==> src/rtl/mouse_cell_editor.sv <==
// Mouse-driven Life grid editor: integrates PS/2 movement into a clamped pixel
// cursor and applies button presses as read-modify-write edits of grid rows.
//
// state   | meaning
// --------+------------------------------------------------------
// S_IDLE  | waiting for a button press edge on a mouse packet
// S_READ  | row read request issued for the latched row
// S_WAIT  | row word returns; modified word is captured
// S_WRITE | modified row word written back
// S_DONE  | edit_done pulse, last busy cycle
module mouse_cell_editor #(
   parameter int COLS       = 40,
   parameter int ROWS       = 32,
   parameter int CELL_SHIFT = 2,
   parameter int SCREEN_W   = 160,
   parameter int SCREEN_H   = 120
) (
   input  logic                     clk,
   input  logic                     reset,
   input  logic                     mouse_valid,
   input  logic [8:0]               dx,
   input  logic [8:0]               dy,
   input  logic                     btn_left,
   input  logic                     btn_right,
   output logic [9:0]               x_mouse,
   output logic [9:0]               y_mouse,
   output logic                     row_rd_en,
   output logic [$clog2(ROWS)-1:0]  row_addr,
   input  logic [COLS-1:0]          row_rd_data,
   output logic                     row_wr_en,
   output logic [COLS-1:0]          row_wr_data,
   output logic                     busy,
   output logic                     edit_done
);

   localparam int AW = $clog2(ROWS);
   localparam int CW = $clog2(COLS);
   localparam logic [COLS-1:0] COL0_MASK = {1'b1, {(COLS-1){1'b0}}};

   typedef enum logic [2:0] {
      S_IDLE,
      S_READ,
      S_WAIT,
      S_WRITE,
      S_DONE
   } state_t;

   state_t            state_q, state_d;
   logic [9:0]        x_q, x_d;
   logic [9:0]        y_q, y_d;
   logic              prev_l_q, prev_l_d;
   logic              prev_r_q, prev_r_d;
   logic [CW-1:0]     col_q, col_d;
   logic [AW-1:0]     addr_q, addr_d;
   logic              clr_q, clr_d;
   logic [COLS-1:0]   wr_data_q, wr_data_d;

   logic [10:0]       nx, ny;
   logic [9:0]        nx_c, ny_c;
   logic              press_l, press_r;
   logic [COLS-1:0]   col_mask;

   always_comb begin
      // movement fits comfortably in 11 bits, so bit 10 is the sign
      nx = {1'b0, x_q} + {{2{dx[8]}}, dx};
      ny = {1'b0, y_q} - {{2{dy[8]}}, dy};

      if (nx[10])                          nx_c = '0;
      else if (nx > 11'(SCREEN_W - 1))     nx_c = 10'(SCREEN_W - 1);
      else                                 nx_c = nx[9:0];

      if (ny[10])                          ny_c = '0;
      else if (ny > 11'(SCREEN_H - 1))     ny_c = 10'(SCREEN_H - 1);
      else                                 ny_c = ny[9:0];

      press_l  = btn_left  & ~prev_l_q;
      press_r  = btn_right & ~prev_r_q;
      col_mask = COL0_MASK >> col_q;
   end

   always_comb begin
      state_d   = state_q;
      x_d       = x_q;
      y_d       = y_q;
      prev_l_d  = prev_l_q;
      prev_r_d  = prev_r_q;
      col_d     = col_q;
      addr_d    = addr_q;
      clr_d     = clr_q;
      wr_data_d = wr_data_q;

      if (mouse_valid) begin
         x_d      = nx_c;
         y_d      = ny_c;
         prev_l_d = btn_left;
         prev_r_d = btn_right;
      end

      case (state_q)
         S_IDLE: begin
            if (mouse_valid && (press_l || press_r)) begin
               state_d = S_READ;
               col_d   = nx_c[CELL_SHIFT +: CW];
               addr_d  = ny_c[CELL_SHIFT +: AW];
               clr_d   = press_r;
            end
         end
         S_READ:  state_d = S_WAIT;
         S_WAIT: begin
            state_d   = S_WRITE;
            wr_data_d = clr_q ? (row_rd_data & ~col_mask) : (row_rd_data ^ col_mask);
         end
         S_WRITE: state_d = S_DONE;
         S_DONE:  state_d = S_IDLE;
         default: state_d = S_IDLE;
      endcase
   end

   always_ff @(posedge clk) begin
      if (reset) begin
         state_q   <= S_IDLE;
         x_q       <= 10'(SCREEN_W / 2);
         y_q       <= 10'(SCREEN_H / 2);
         prev_l_q  <= 1'b0;
         prev_r_q  <= 1'b0;
         col_q     <= '0;
         addr_q    <= '0;
         clr_q     <= 1'b0;
         wr_data_q <= '0;
      end else begin
         state_q   <= state_d;
         x_q       <= x_d;
         y_q       <= y_d;
         prev_l_q  <= prev_l_d;
         prev_r_q  <= prev_r_d;
         col_q     <= col_d;
         addr_q    <= addr_d;
         clr_q     <= clr_d;
         wr_data_q <= wr_data_d;
      end
   end

   assign x_mouse     = x_q;
   assign y_mouse     = y_q;
   assign row_addr    = addr_q;
   assign row_wr_data = wr_data_q;
   assign row_rd_en   = (state_q == S_READ);
   assign row_wr_en   = (state_q == S_WRITE);
   assign edit_done   = (state_q == S_DONE);
   assign busy        = (state_q != S_IDLE);

endmodule

==> config.mk <==
export PLATFORM = asap7
export DESIGN_NAME = mouse_cell_editor
export DESIGN_NICKNAME = d
export VERILOG_FILES = /design/src/rtl/mouse_cell_editor.sv
export SDC_FILE = /design/constraint.sdc
export NUM_CORES = 1
export LEC_CHECK = 0
export BUFFER_PORTS_ARGS = -buffer_cell BUFx2_ASAP7_75t_R
export CAP_MARGIN = 30
export CORE_UTILIZATION = 60
export CORNER = TC
export DETAILED_ROUTE_END_ITERATION = 12
export PLACE_DENSITY_LB_ADDON = 0.08
export SETUP_SLACK_MARGIN = 15.0
export SYNTH_ARGS = -nofsm -noshare
export SYNTH_HDL_FRONTEND = slang
export SYNTH_SLANG_ARGS = --single-unit
==> constraint.sdc <==
# times in ps, capacitances in fF
create_clock -name clk -period 880 [get_ports clk]
set_input_delay 44 -clock clk [delete_from_list [all_inputs] [get_ports clk]]
set_output_delay 44 -clock clk [all_outputs]
set_load 10 [all_outputs]
---- Word level (Yosys, flattened, before mapping) ----
Cells that the tools add are included.
storage, ports and cells
  register bits ........................... 77
  output and inout bits ................... 69
operators by class
  $add $sub $neg .......................... 2
  magnitude comparators ................... 2
  eq/ne operators ......................... 5
  shift-type cells ........................ 1
  muxes and demuxes ....................... 7
  bitwise logic cells ..................... 7
  reduce and logical (&&, ||, !) cells .... 5
operator list
  kind                                                                   count
  40-bit AND                                                             1
  10-bit 2-to-1 mux                                                      4
  40-bit 2-to-1 mux                                                      1
  40-bit NOT                                                             1
  40-bit by 6-bit >> shifter with 40-bit output, first input constant    1
  40-bit XOR                                                             1
  3-bit one-hot mux with 4 select lines                                  1
  10-bit by 11-bit adder with 11-bit output                              1
  11-bit by 7-bit > comparator with 1-bit output, second input constant  1
  11-bit by 8-bit > comparator with 1-bit output, second input constant  1
  10-bit by 11-bit subtractor with 11-bit output                         1
  3-bit by 2-bit equality test with 1-bit output, second input constant  2
  3-bit by 1-bit equality test with 1-bit output, second input constant  1
  3-bit equality test, second input constant                             1
  3-bit zero test                                                        1
  3-bit 2-to-1 mux                                                       1
  3-bit nonzero test                                                     1
  1-bit AND                                                              2
  2-bit != test, second input constant                                   1
  1-bit NOT                                                              2
  2-bit AND reduction                                                    1
  1-bit logical AND                                                      1
  1-bit logical OR                                                       1

---- Logic depth before layout (Yosys ltp) ----
Gate-level depths: netlist of run 1.
  depth in word-level cells ............... 6
  depth in mapped cells ................... 12
  gate-level depth less buffers ........... 12

---- Worst setup path after synthesis of run 1 ----
OpenSTA, ideal clock, no wires.
  path kind ............................... register -> register
  start ................................... register x_q[0], in the netlist x_mouse[0]
  end ..................................... register col_q[0]
  library setup time ...................... 21.3 ps
  arrival ................................. 424.7 ps
  required time ........................... 858.7 ps
  slack ................................... 434.0 ps
  cell stages (with the launch flop) ...... 13
  path buffers ............................ 0
  cell sequence ........................... DFFHQNx1 > INVx1 > NAND2x1 > FAx1 > INVx1 > FAx1 > MAJx2 > AO221x1 > OA211x2 > XNOR2x1 > AO21x1 > AND3x1 > AOI221x1
between the ends
  longest elaborated chain between the ends .. 4
RTL lines
  element                                         line  RTL
  from (decl)                                     49    logic [9:0] x_q, x_d;
  from (signal assigned)                          122   x_q <= 10'(SCREEN_W / 2);
  10-bit by 11-bit adder with 11-bit output (*)   65    nx = {1'b0, x_q} + {{2{dx[8]}}, dx};
  11-bit by 8-bit > comparator with 1-bit output  69    else if (nx > 11'(SCREEN_W - 1)) nx_c = 10'(SCREEN_W - 1);
  10-bit 2-to-1 mux                               69
  10-bit 2-to-1 mux (*)                           68    if (nx[10]) nx_c = '0;
  to (signal assigned)                            136   col_q <= col_d;
  to (decl)                                       53    logic [CW-1:0] col_q, col_d;
Every way passes the cells marked *; elsewhere a longest branch is shown, timed or not.
A chain may end at the register's enable or synchronous reset.

---- Worst setup path after layout of run 1 ----
  start ................................... register x_q[0], in the netlist x_mouse[0]
  end ..................................... register col_q[3]
Same word-level chain as after synthesis.

==> flow_metrics.env, run 1 <==
export IMPL_status="finished clean"
export IMPL_drt_iter0_drc=115
export IMPL_clk_latency_ps=63
export IMPL_cts_resized=0
export IMPL_crit_required_ps=937
export IMPL_internal_power_uw=202.9
export IMPL_vdd_drop_max_mv=2.164
export IMPL_io_buffer_count=126
export IMPL_num_vias=5522
export IMPL_cp_top_family="compound AO/OA/AOI/OAI gates"
export IMPL_wl_per_cell_um=1.992
export IMPL_drv_cap=0
export IMPL_fin_crit_sh=0.4680
export IMPL_p_leak_uw=0.06584
export IMPL_worst_path_max_delay_cell="DFFHQNx1"
export IMPL_die_h_um=12.92
export IMPL_first_pass_iters=4
export IMPL_fp_dieW_um=12.92
export IMPL_overflow=0
export IMPL_wl_um=1520
export IMPL_setup_viol=0
export IMPL_start_kind="flip-flop"
export IMPL_cp_arrival_ps=469
export IMPL_antenna_cells=0
export IMPL_grt_pass1_wl_um=2447
export IMPL_dpl_cell_area_um2=80.35
export IMPL_route_detailed_drc=0
export IMPL_drive_above_1_share=0.3968
export IMPL_synth_cells=574
export IMPL_ys_types=42
export IMPL_power_density_nw_per_um2=4111
export IMPL_holdPathEnd="prev_l_q"
export IMPL_reg2reg_slack_ps=468
export IMPL_die_area_um2=166.8
export IMPL_fmax_mhz=2428
export IMPL_track_usage=0.1121
export IMPL_setup_ws_ps=468.1
export IMPL_fillers=690
export IMPL_synth_seq_cells=72
export IMPL_switchingPower_uw=134.9
export IMPL_placementRows=40
export IMPL_ys_warnings_count=1
export IMPL_min_delay_start="btn_left"
export IMPL_cts_root_buf="BUFx4"
export IMPL_use_m4=0.03175
export IMPL_grt_pass1_vias=5322
export IMPL_holdBufCountCts=0
export IMPL_top_usage_layer="M2"
export IMPL_critPathKind="reg2reg"
export IMPL_slew_headroom=0.1500
export IMPL_clk_pin_slew_ps=22
export IMPL_power_frac_seq=0.365
export IMPL_timing_critical_path_buf_inv=2
export IMPL_slowest_delay_ps=62
export IMPL_clk_path_buf_depth=2
export IMPL_gp_congestion=0.5479
export IMPL_cts_tree="done"
export IMPL_ff2ff_path_depth=12
export IMPL_drv_slew=0
export IMPL_initial_core_util=0.6099
export IMPL_cp_startpoint="x_mouse[0]"
export IMPL_totalPowerFinal_uw=337.8
export IMPL_swShare=0.3993
export IMPL_combPwrFrac=0.429
export IMPL_io_pins=132
export IMPL_period_minus_slack_ps=411.9
export IMPL_htree_levels=3
export IMPL_rr_endpoint="col_q[3]"
export IMPL_postCtsSetupBuffers=0
export IMPL_hold_class="in2reg"
export IMPL_area_growth_pct=14.93
export IMPL_final_antenna_net_count=0
export IMPL_fin_area_um2=82.17
export IMPL_synth_area_per_cell_um2=0.1246
export IMPL_hold_path_depth=2
export IMPL_place_ws_ps=469.6
export IMPL_vias_per_cell=7.237
export IMPL_final_nets=744
export IMPL_p_clk_frac=0.206
export IMPL_dp_hpwl_um=1174
export IMPL_netlist_area_um2=71.50
export IMPL_gr_usage_m3=0.2349
export IMPL_grt_max_degree=41
export IMPL_hold_viol=0
export IMPL_clock_sinks=72
export IMPL_worstPathCellList="INVx1 -> NAND2x1 -> FAx1 -> INVx1 -> FAx1 -> MAJx2 -> AO221x1 -> OA211x2 -> XNOR2x1 -> AO21x1 -> AND2x4 -> AO32x1"
export IMPL_setup_tns_final_ps=0
export IMPL_endpoint_kind="flip-flop"
export IMPL_worstMarginPinSlew_ps=272.0
export IMPL_rsz0062_at_grt="false"
export IMPL_r2r_start="x_mouse[0]"
export IMPL_final_setup_skew_ps=3.674
export IMPL_numCtsBuffers=9
export IMPL_cp_max_fo=4
export IMPL_grtUsagem2=0.2386
export IMPL_core_um2=117.2
export IMPL_seq_area_frac_synth=0.2936
registers in the layout, summed over array words and instances (netlist names):
signal,cells
prev_l_q,1
col_q,6
x_mouse,8
state_q,3
row_addr,5
clr_q,1
prev_r_q,1
y_mouse,7
row_wr_data,40
power by group through the flow:
| stage | Combinational, µW | Clock, µW | Sequential (µW) |
|---|---|---|---|
| after global placement | 144 | 0 | 127 |
| after detailed placement | 145 | 0 | 127 |
| after global routing | 151 | 72.8 | 124 |
| final | 145 | 69.5 | 123 |
| after floorplan | 122 | 0 | 125 |
| after CTS | 145 | 69.8 | 123 |
layout by cell type, fill, tap and decap left out, drive strengths merged, types with 2 or more instances in the layout:
| cell | instances |
|---|---|
| AOI211 | 30 |
| XNOR2 | 23 |
| TIELO | 5 |
| AO221 | 4 |
| NOR2 | 12 |
| AO22 | 3 |
| DFFHQN | 72 |
| AND3 | 43 |
| AO32 | 4 |
| OA21 | 25 |
| OR2 | 13 |
| AOI21 | 3 |
| FA | 3 |
| INV | 89 |
| AOI221 | 6 |
| AND2 | 19 |
| OA22 | 2 |
| OR3 | 49 |
| AO21 | 12 |
| NAND2 | 23 |
| OAI22 | 3 |
| BUF | 141 |
| OR4 | 10 |
| XOR2 | 4 |
| OA211 | 25 |
| OAI21 | 32 |
| NOR3 | 12 |
| AO211 | 2 |
| MAJ | 9 |
worst max path at each step:
stage | cells past startpoint | endpoint
floorplan | 12 | col_q[0]
CTS | 12 | col_q[3]
finish | 12 | col_q[3]
detailed placement | 12 | col_q[0]
global route | 12 | col_q[3]
global placement | 12 | col_q[0]
synthesized netlist by cell type:
cell,instances,area [µm²]
OA211x2,25,2.916
XNOR2x1,2,0.3499
OA21x2,25,2.552
DFFHQNx1,72,21.00
BUFx2,35,2.552
AO32x1,4,0.4666
OA221x2,1,0.2333
NAND2x1,23,2.012
FAx1,3,0.6124
AND2x2,18,1.575
AND3x1,43,3.762
AND4x1,1,0.1021
OAI21x1,32,3.732
XOR2x2,4,0.6415
OR2x2,12,1.050
OA33x2,1,0.1458
INVx1,83,3.630
OAI22x1,3,0.4374
BUFx6f,2,0.2916
OA22x2,2,0.2916
OR4x1,9,0.9185
AO221x1,4,0.5832
TIELOx1,1,0.04374
AO211x2,2,0.4666
AO22x1,3,0.3937
AND2x4,1,0.1458
AOI221x1,6,1.225
NOR3x1,12,1.925
XNOR2x2,21,3.368
OR3x1,49,4.287
OR4x2,1,0.1166
NOR2x1,12,1.050
INVx3,1,0.07290
INVx2,4,0.2333
MAJx2,8,1.050
MAJx3,1,0.1458
AOI211x1,30,5.249
AOI21x1,3,0.3499
OA31x2,1,0.2187
AOI22x1,1,0.1458
AO21x1,12,1.050
OR2x4,1,0.1166
final cells by class:
cell class / instances / area (µm²) / share of cell area
Clock buffer: 15 / 1.750 / 0.02129
Clock inverter: 1 / 0.07290 / 0.0008872
Inverter: 88 / 3.937 / 0.04791
Multi-Input combinational cell: 376 / 43.68 / 0.5316
Sequential cell: 72 / 21.00 / 0.2555
Tap cell: 80 / 2.333 / 0.02839
Tie cell: 5 / 0.2187 / 0.002661
Timing Repair Buffer: 126 / 9.185 / 0.1118
stage by stage:
step	utilization	hold WS [ps]	cells
after global routing	0.7010	8.928	763
after floorplan	-	56.50	578
after global placement	0.6854	58.39	747
final	0.7010	13.21	763
after CTS	0.7010	12.09	763
after detailed placement	0.6854	57.92	747
cells by family (layout without fill, tap and decap cells):
family | Yosys count | count (layout) | synth area share
compound gates | 155 | 155 | 0.2861
xor+xnor | 27 | 27 | 0.06097
fa+ha+maj | 12 | 12 | 0.02529
buf+inv | 125 | 230 | 0.09482
flops | 72 | 72 | 0.2936
other cells | 1 | 5 | 0.0006117
simple gates | 182 | 182 | 0.2386
worst register-to-register path, delay by kind of cell (launching register included):
family / cells / stage delay, ps
compound gates: 4 / 135
fa+ha+maj: 3 / 93
flops: 1 / 62
simple gates: 2 / 47
buf+inv: 2 / 42
xor+xnor: 1 / 28
layer usage:
| layer | wire length [µm] | up-vias |
|---|---|---|
| M1 | - | 2183 |
| M2 | 528 | 2887 |
| M3 | 761 | 369 |
| M4 | 158 | 83 |
| M5 | 70 | 0 |
| M6 | 0 | 0 |
| M7 | 0 | - |
Note: power is estimated with default switching activity, not from simulation.
==> run 2, diff against run 1 <==
--- a/config.mk
+++ b/config.mk
@@ -7,7 +7,7 @@
 export LEC_CHECK = 0
 export BUFFER_PORTS_ARGS = -buffer_cell BUFx2_ASAP7_75t_R
 export CAP_MARGIN = 30
-export CORE_UTILIZATION = 60
+export CORE_UTILIZATION = 50
 export CORNER = TC
 export DETAILED_ROUTE_END_ITERATION = 12
 export PLACE_DENSITY_LB_ADDON = 0.08
==> constraint.sdc (replaced) <==
# times in ps, capacitances in fF
create_clock -name clk -period 330 [get_ports clk]
set_input_delay 16.5 -clock clk [delete_from_list [all_inputs] [get_ports clk]]
set_output_delay 16.5 -clock clk [all_outputs]
set_load 10 [all_outputs]
==> run 2 against run 1 <==
The flow now finishes with violations (negative setup slack). Critical path type unchanged. Largest power group unchanged. Routed wire length is 7.6% higher. Largest cell class unchanged. Clock power grew to 3.2 times the previous value. Setup slack worse by 520 ps. Register-to-register slack worse by 520 ps. Count of clock-buffer cells in the layout is 3 lower.
==> flow_metrics.env, run 2 (synthesized netlist as in run 1, its figures left out) <==
export IMPL_status="finished with violations"
export IMPL_violations="negative setup slack"
export IMPL_final_setup_skew_ps=3.887
export IMPL_place_ws_ps=-62.73
export IMPL_wl_m2_um=608
export IMPL_die_h_um=13.96
export IMPL_gp_congestion=0.5570
export IMPL_r2r_start="x_mouse[0]"
export IMPL_placementRows=43
export IMPL_start_kind="flip-flop"
export IMPL_reg2reg_slack_ps=-56
export IMPL_num_vias=5892
export IMPL_initial_core_util=0.5184
export IMPL_drv_slew=0
export IMPL_clk_pin_slew_ps=26
export IMPL_grt_pass1_vias=5716
export IMPL_clock_sinks=72
export IMPL_layout_cells_most_common="BUFx2"
export IMPL_io_buffer_count=126
export IMPL_cp_max_fo=4
export IMPL_fillers=827
export IMPL_setup_ws_ps=-55.68
export IMPL_crit_top_cell="FAx1"
export IMPL_power_density_nw_per_um2=10900
export IMPL_wl_m3_um=810
export IMPL_setup_viol=26
export IMPL_rsz0062_at_grt="true"
export IMPL_fp_dieW_um=13.96
export IMPL_core_um2=137.9
export IMPL_min_delay_start="mouse_valid"
export IMPL_cp_startpoint="x_mouse[0]"
export IMPL_hold_class="in2reg"
export IMPL_dp_hpwl_um=1254
export IMPL_die_area_um2=194.8
export IMPL_cts_root_buf="BUFx4"
export IMPL_drt_iter0_drc=103
export IMPL_vias_per_cell=6.989
export IMPL_cp_arrival_ps=447
export IMPL_clk_path_buf_depth=2
export IMPL_grt_max_degree=41
export IMPL_period_minus_slack_ps=385.7
export IMPL_p_leak_uw=0.07502
export IMPL_antenna_cells=0
export IMPL_vdd_drop_max_mv=5.248
export IMPL_htree_levels=3
export IMPL_track_usage=0.1040
export IMPL_crit_required_ps=391
export IMPL_dr_wl_m4_um=133
export IMPL_worstPathCellList="INVx3 -> NAND2x2 -> FAx1 -> INVx1 -> FAx1 -> MAJx2 -> AO221x1 -> OA211x2 -> XNOR2x1 -> AO21x2 -> AND2x4 -> AO32x1"
export IMPL_hold_viol=0
export IMPL_final_antenna_net_count=0
export IMPL_worst_path_max_delay_cell="DFFHQNx1"
export IMPL_slew_headroom=0.5525
export IMPL_layout_common_cells="BUFx2, INVx1, DFFHQNx1, OR3x1, AND3x1"
export IMPL_drive_above_1_share=0.4624
export IMPL_overflow=0
export IMPL_final_nets=818
export IMPL_largest_reg_flops=40
export IMPL_clk_latency_ps=64
export IMPL_numCtsBuffers=9
export IMPL_area_growth_pct=24.80
export IMPL_cp_top_family="compound AO/OA/AOI/OAI gates"
export IMPL_fmax_mhz=2593
export IMPL_worstMarginPinSlew_ps=143.2
export IMPL_wl_um=1635
export IMPL_fin_crit_sh=1.169
export IMPL_timing_critical_path_buf_inv=2
export IMPL_cts_tree="done"
export IMPL_setup_tns_final_ps=-905.4
export IMPL_wl_per_cell_um=1.940
export IMPL_slowest_delay_ps=64
export IMPL_endpoint_kind="flip-flop"
export IMPL_cts_resized=0
export IMPL_first_pass_iters=4
export IMPL_drv_cap=0
export IMPL_route_detailed_drc=0
export IMPL_critPathKind="reg2reg"
export IMPL_grt_pass1_wl_um=2638
export IMPL_io_pins=132
run 2: cell count changes in the layout (fill, tap and decap cells not counted), moves of 3 or more:
cell	change
BUFx2	+30
BUFx3	+39
BUFx10	-3
INVx3	+3
run 2: routing by layer:
metal,track usage,share of wire
M2,0.2241,0.37
M3,0.2141,0.50
M4,0.02593,0.081
M5,0.04175,0.051
M6,0,0
M7,0,0
run 2: path summary, 6_finish.rpt:
path                    end  cells after the start
min              x_mouse[6]                      2
min reg2reg  row_wr_data[3]                      1
max              x_mouse[5]                     12
max reg2reg      x_mouse[5]                     12
run 2: worst register-to-register path: stages (launching register included):
cell	delay (ps)
DFFHQNx1	64
INVx3	14
NAND2x2	13
FAx1	24
INVx1	23
FAx1	25
MAJx2	36
AO221x1	29
OA211x2	43
XNOR2x1	27
AO21x2	33
AND2x4	24
AO32x1	30
run 2: area by class of cell:
| cell class | instances | area (µm²) | area share |
|---|---|---|---|
| tie | 5 | 0.2187 | 0.002451 |
| multi-input combinational | 377 | 44.06 | 0.4938 |
| clock buffer | 12 | 1.866 | 0.02092 |
| inverter | 88 | 3.995 | 0.04477 |
| timing repair buffer | 199 | 15.22 | 0.1706 |
| clock inverter | 4 | 0.3645 | 0.004085 |
| tap | 86 | 2.508 | 0.02810 |
| sequential | 72 | 21.00 | 0.2353 |
run 2: through the flow:
stage	util	instances	hold WS [ps]	instance area (µm²)	total power (µW)
finish	0.6469	843	1.803	89.23	972.5
global route	0.6469	843	0.01867	89.23	1001
CTS	0.6434	838	0.3236	88.75	972.5
detailed placement	0.6075	786	54.18	83.79	750.3
global placement	0.6075	786	53.44	83.79	747.0
floorplan	-	578	35.64	72.00	662.3
run 2: power by group:
part | total (µW) | leakage (µW) | internal (µW) | switching, µW
logic | 426 | 0.0559 | 168 | 259
clock network | 221 | 0.00301 | 119 | 102
registers | 326 | 0.0161 | 303 | 22.4
run 2: repair_timing:
action                                  CTS  global route
hold endpoints to repair                 30             1
endpoints found under the setup margin   26            26
cloned                                    1             0
setup buffers                             4             4
pin swaps                                19            10
hold buffers                             31             1
==> run 3, diff against run 2 <==
--- a/config.mk
+++ b/config.mk
@@ -10,6 +10,7 @@
 export CORE_UTILIZATION = 50
 export CORNER = TC
 export DETAILED_ROUTE_END_ITERATION = 12
+export GPL_TIMING_DRIVEN = 0
 export PLACE_DENSITY_LB_ADDON = 0.08
 export SETUP_SLACK_MARGIN = 15.0
 export SYNTH_ARGS = -nofsm -noshare
==> run 3 against run 2 <==
The run still ends with negative setup slack unresolved. Die area unchanged. Clock skew up 0.62 ps. Setup slack better by 2.5 ps. Routed wire length up 1.2%. Non-clock buffer count up 6. Sequential share of layout area up 0.094 points. Largest cell class unchanged.
==> flow_metrics.env, run 3 (synthesized netlist as in run 1, its figures left out) <==
export IMPL_htree_levels=3
export IMPL_grt_pass1_wl_um=2592
export IMPL_antenna_cells=0
export IMPL_wl_m3_um=822
export IMPL_clk_path_buf_depth=2
export IMPL_initial_core_util=0.5184
export IMPL_start_kind="flip-flop"
export IMPL_setup_ws_ps=-53.22
export IMPL_layout_common_cells="BUFx2, INVx1, DFFHQNx1, OR3x1, AND3x1"
export IMPL_final_cells=849
export IMPL_cp_arrival_ps=443
export IMPL_overflow=0
export IMPL_die_area_um2=194.8
export IMPL_seqCellArea_um2=21.01
export IMPL_dr_wl_m4_um=141
export IMPL_first_pass_iters=4
export IMPL_drv_cap=0
export IMPL_hold_viol=0
export IMPL_worstMarginPinSlew_ps=80.17
export IMPL_ff2ff_path_depth=12
export IMPL_grt_pass1_vias=5618
export IMPL_fillers=750
export IMPL_grt_max_degree=12
export IMPL_power_density_nw_per_um2=10400
export IMPL_placementRows=43
export IMPL_p_leak_uw=0.07424
export IMPL_critPathKind="reg2reg"
export IMPL_clock_sinks=72
export IMPL_cp_max_fo=4
export IMPL_route_detailed_drc=0
export IMPL_clk_pin_slew_ps=24
export IMPL_io_buffer_count=123
export IMPL_gp_congestion=0.5316
export IMPL_cts_tree="done"
export IMPL_final_setup_skew_ps=4.508
export IMPL_io_pins=132
export IMPL_fmax_mhz=2609
export IMPL_slew_headroom=0.7495
export IMPL_largest_reg_flops=40
export IMPL_num_vias=5946
export IMPL_violations="negative setup slack"
export IMPL_holdWs_ps=2.701
export IMPL_vias_per_cell=7.004
export IMPL_numCtsBuffers=9
export IMPL_setup_viol=22
export IMPL_fin_area_um2=88.94
export IMPL_drv_slew=0
export IMPL_crit_required_ps=390
export IMPL_reg2reg_slack_ps=-53
export IMPL_wl_m2_um=608
export IMPL_dpl_cell_area_um2=83.47
export IMPL_core_um2=137.9
export IMPL_final_nets=824
export IMPL_dp_hpwl_um=1309
export IMPL_clk_latency_ps=64
export IMPL_wl_per_cell_um=1.949
export IMPL_period_minus_slack_ps=383.2
export IMPL_rsz0062_at_grt="true"
export IMPL_hold_path_depth=3
export IMPL_fin_crit_sh=1.161
export IMPL_endpoint_kind="flip-flop"
export IMPL_area_growth_pct=24.39
export IMPL_track_usage=0.1030
export IMPL_die_h_um=13.96
export IMPL_drive_above_1_share=0.4692
export IMPL_dp_cells=787
export IMPL_drt_iter0_drc=83
export IMPL_final_antenna_net_count=0
export IMPL_layout_cells_most_common="BUFx2"
export IMPL_hold_class="in2reg"
export IMPL_multiInputGateArea_um2=44.21
export IMPL_place_ws_ps=-80.29
export IMPL_vdd_drop_max_mv=3.775
export IMPL_fp_dieW_um=13.96
export IMPL_cts_root_buf="BUFx4"
export IMPL_status="finished with violations"
export IMPL_wl_um=1655
## run 3: cell count changes in the layout (fill, tap and decap cells not counted), sizes merged
cell  delta
INV      -3
BUF      +9
## run 3: worst paths after layout
| kind | endpoint | from |
|---|---|---|
| max | col_q[3] | x_mouse[0] |
| min | prev_r_q | btn_right |
| max reg2reg | col_q[3] | x_mouse[0] |
| min reg2reg | row_wr_data[39] | row_wr_data[39] |
## run 3: final cells by class
| type | instances | share of cell area |
|---|---|---|
| Buffer | 37 | 0.03197 |
| Clock buffer | 15 | 0.01869 |
| Tap cell | 86 | 0.02820 |
| Multi-Input combinational cell | 377 | 0.4970 |
| Clock inverter | 1 | 0.0008197 |
| Inverter | 88 | 0.04492 |
| Sequential cell | 72 | 0.2362 |
| Tie cell | 5 | 0.002459 |
| Timing Repair Buffer | 168 | 0.1397 |
## run 3: where the power goes
group          internal (µW)  switching [µW]
logic                    161             258
registers                303            23.0
clock network           87.7            91.8
## run 3: stage by stage
step                  util  total power (µW)  setup TNS (ps)
finish              0.6448             925.2          -740.7
global route        0.6448             951.0           -1039
CTS                 0.6432             925.3          -797.4
detailed placement  0.6052             738.8           -1508
global placement    0.6052             735.2           -1404
floorplan                -             662.3           -1395
## run 3: worst max-delay path, stage by stage (launching register included)
cell      delay, ps
DFFHQNx1         63
INVx3            13
NAND2x2          12
FAx1             23
INVx1            21
FAx1             25
MAJx2            36
AO221x1          29
OA211x2          45
XNOR2x1          26
AO21x2           32
AND2x4           24
AO32x1           30
## run 3: timing repair
| item | CTS | global route |
|---|---|---|
| hold buffers | 32 | 1 |
| endpoints found under the setup margin | 26 | 28 |
| gates resized for setup | 2 | 1 |
| setup buffers | 11 | 1 |
| gates cloned | 1 | 0 |
| hold endpoints to repair | 31 | 1 |
| pin swaps | 24 | 8 |
## run 3: per-layer routing
metal / global-route usage / share of wire / vias up
M4: 0.02614 / 0.085 / 86
M2: 0.2145 / 0.37 / 3163
M1: - / - / 2347
M6: 0 / 0 / 0
M5: 0.04089 / 0.050 / 0
M3: 0.2183 / 0.50 / 350
M7: 0 / 0 / -
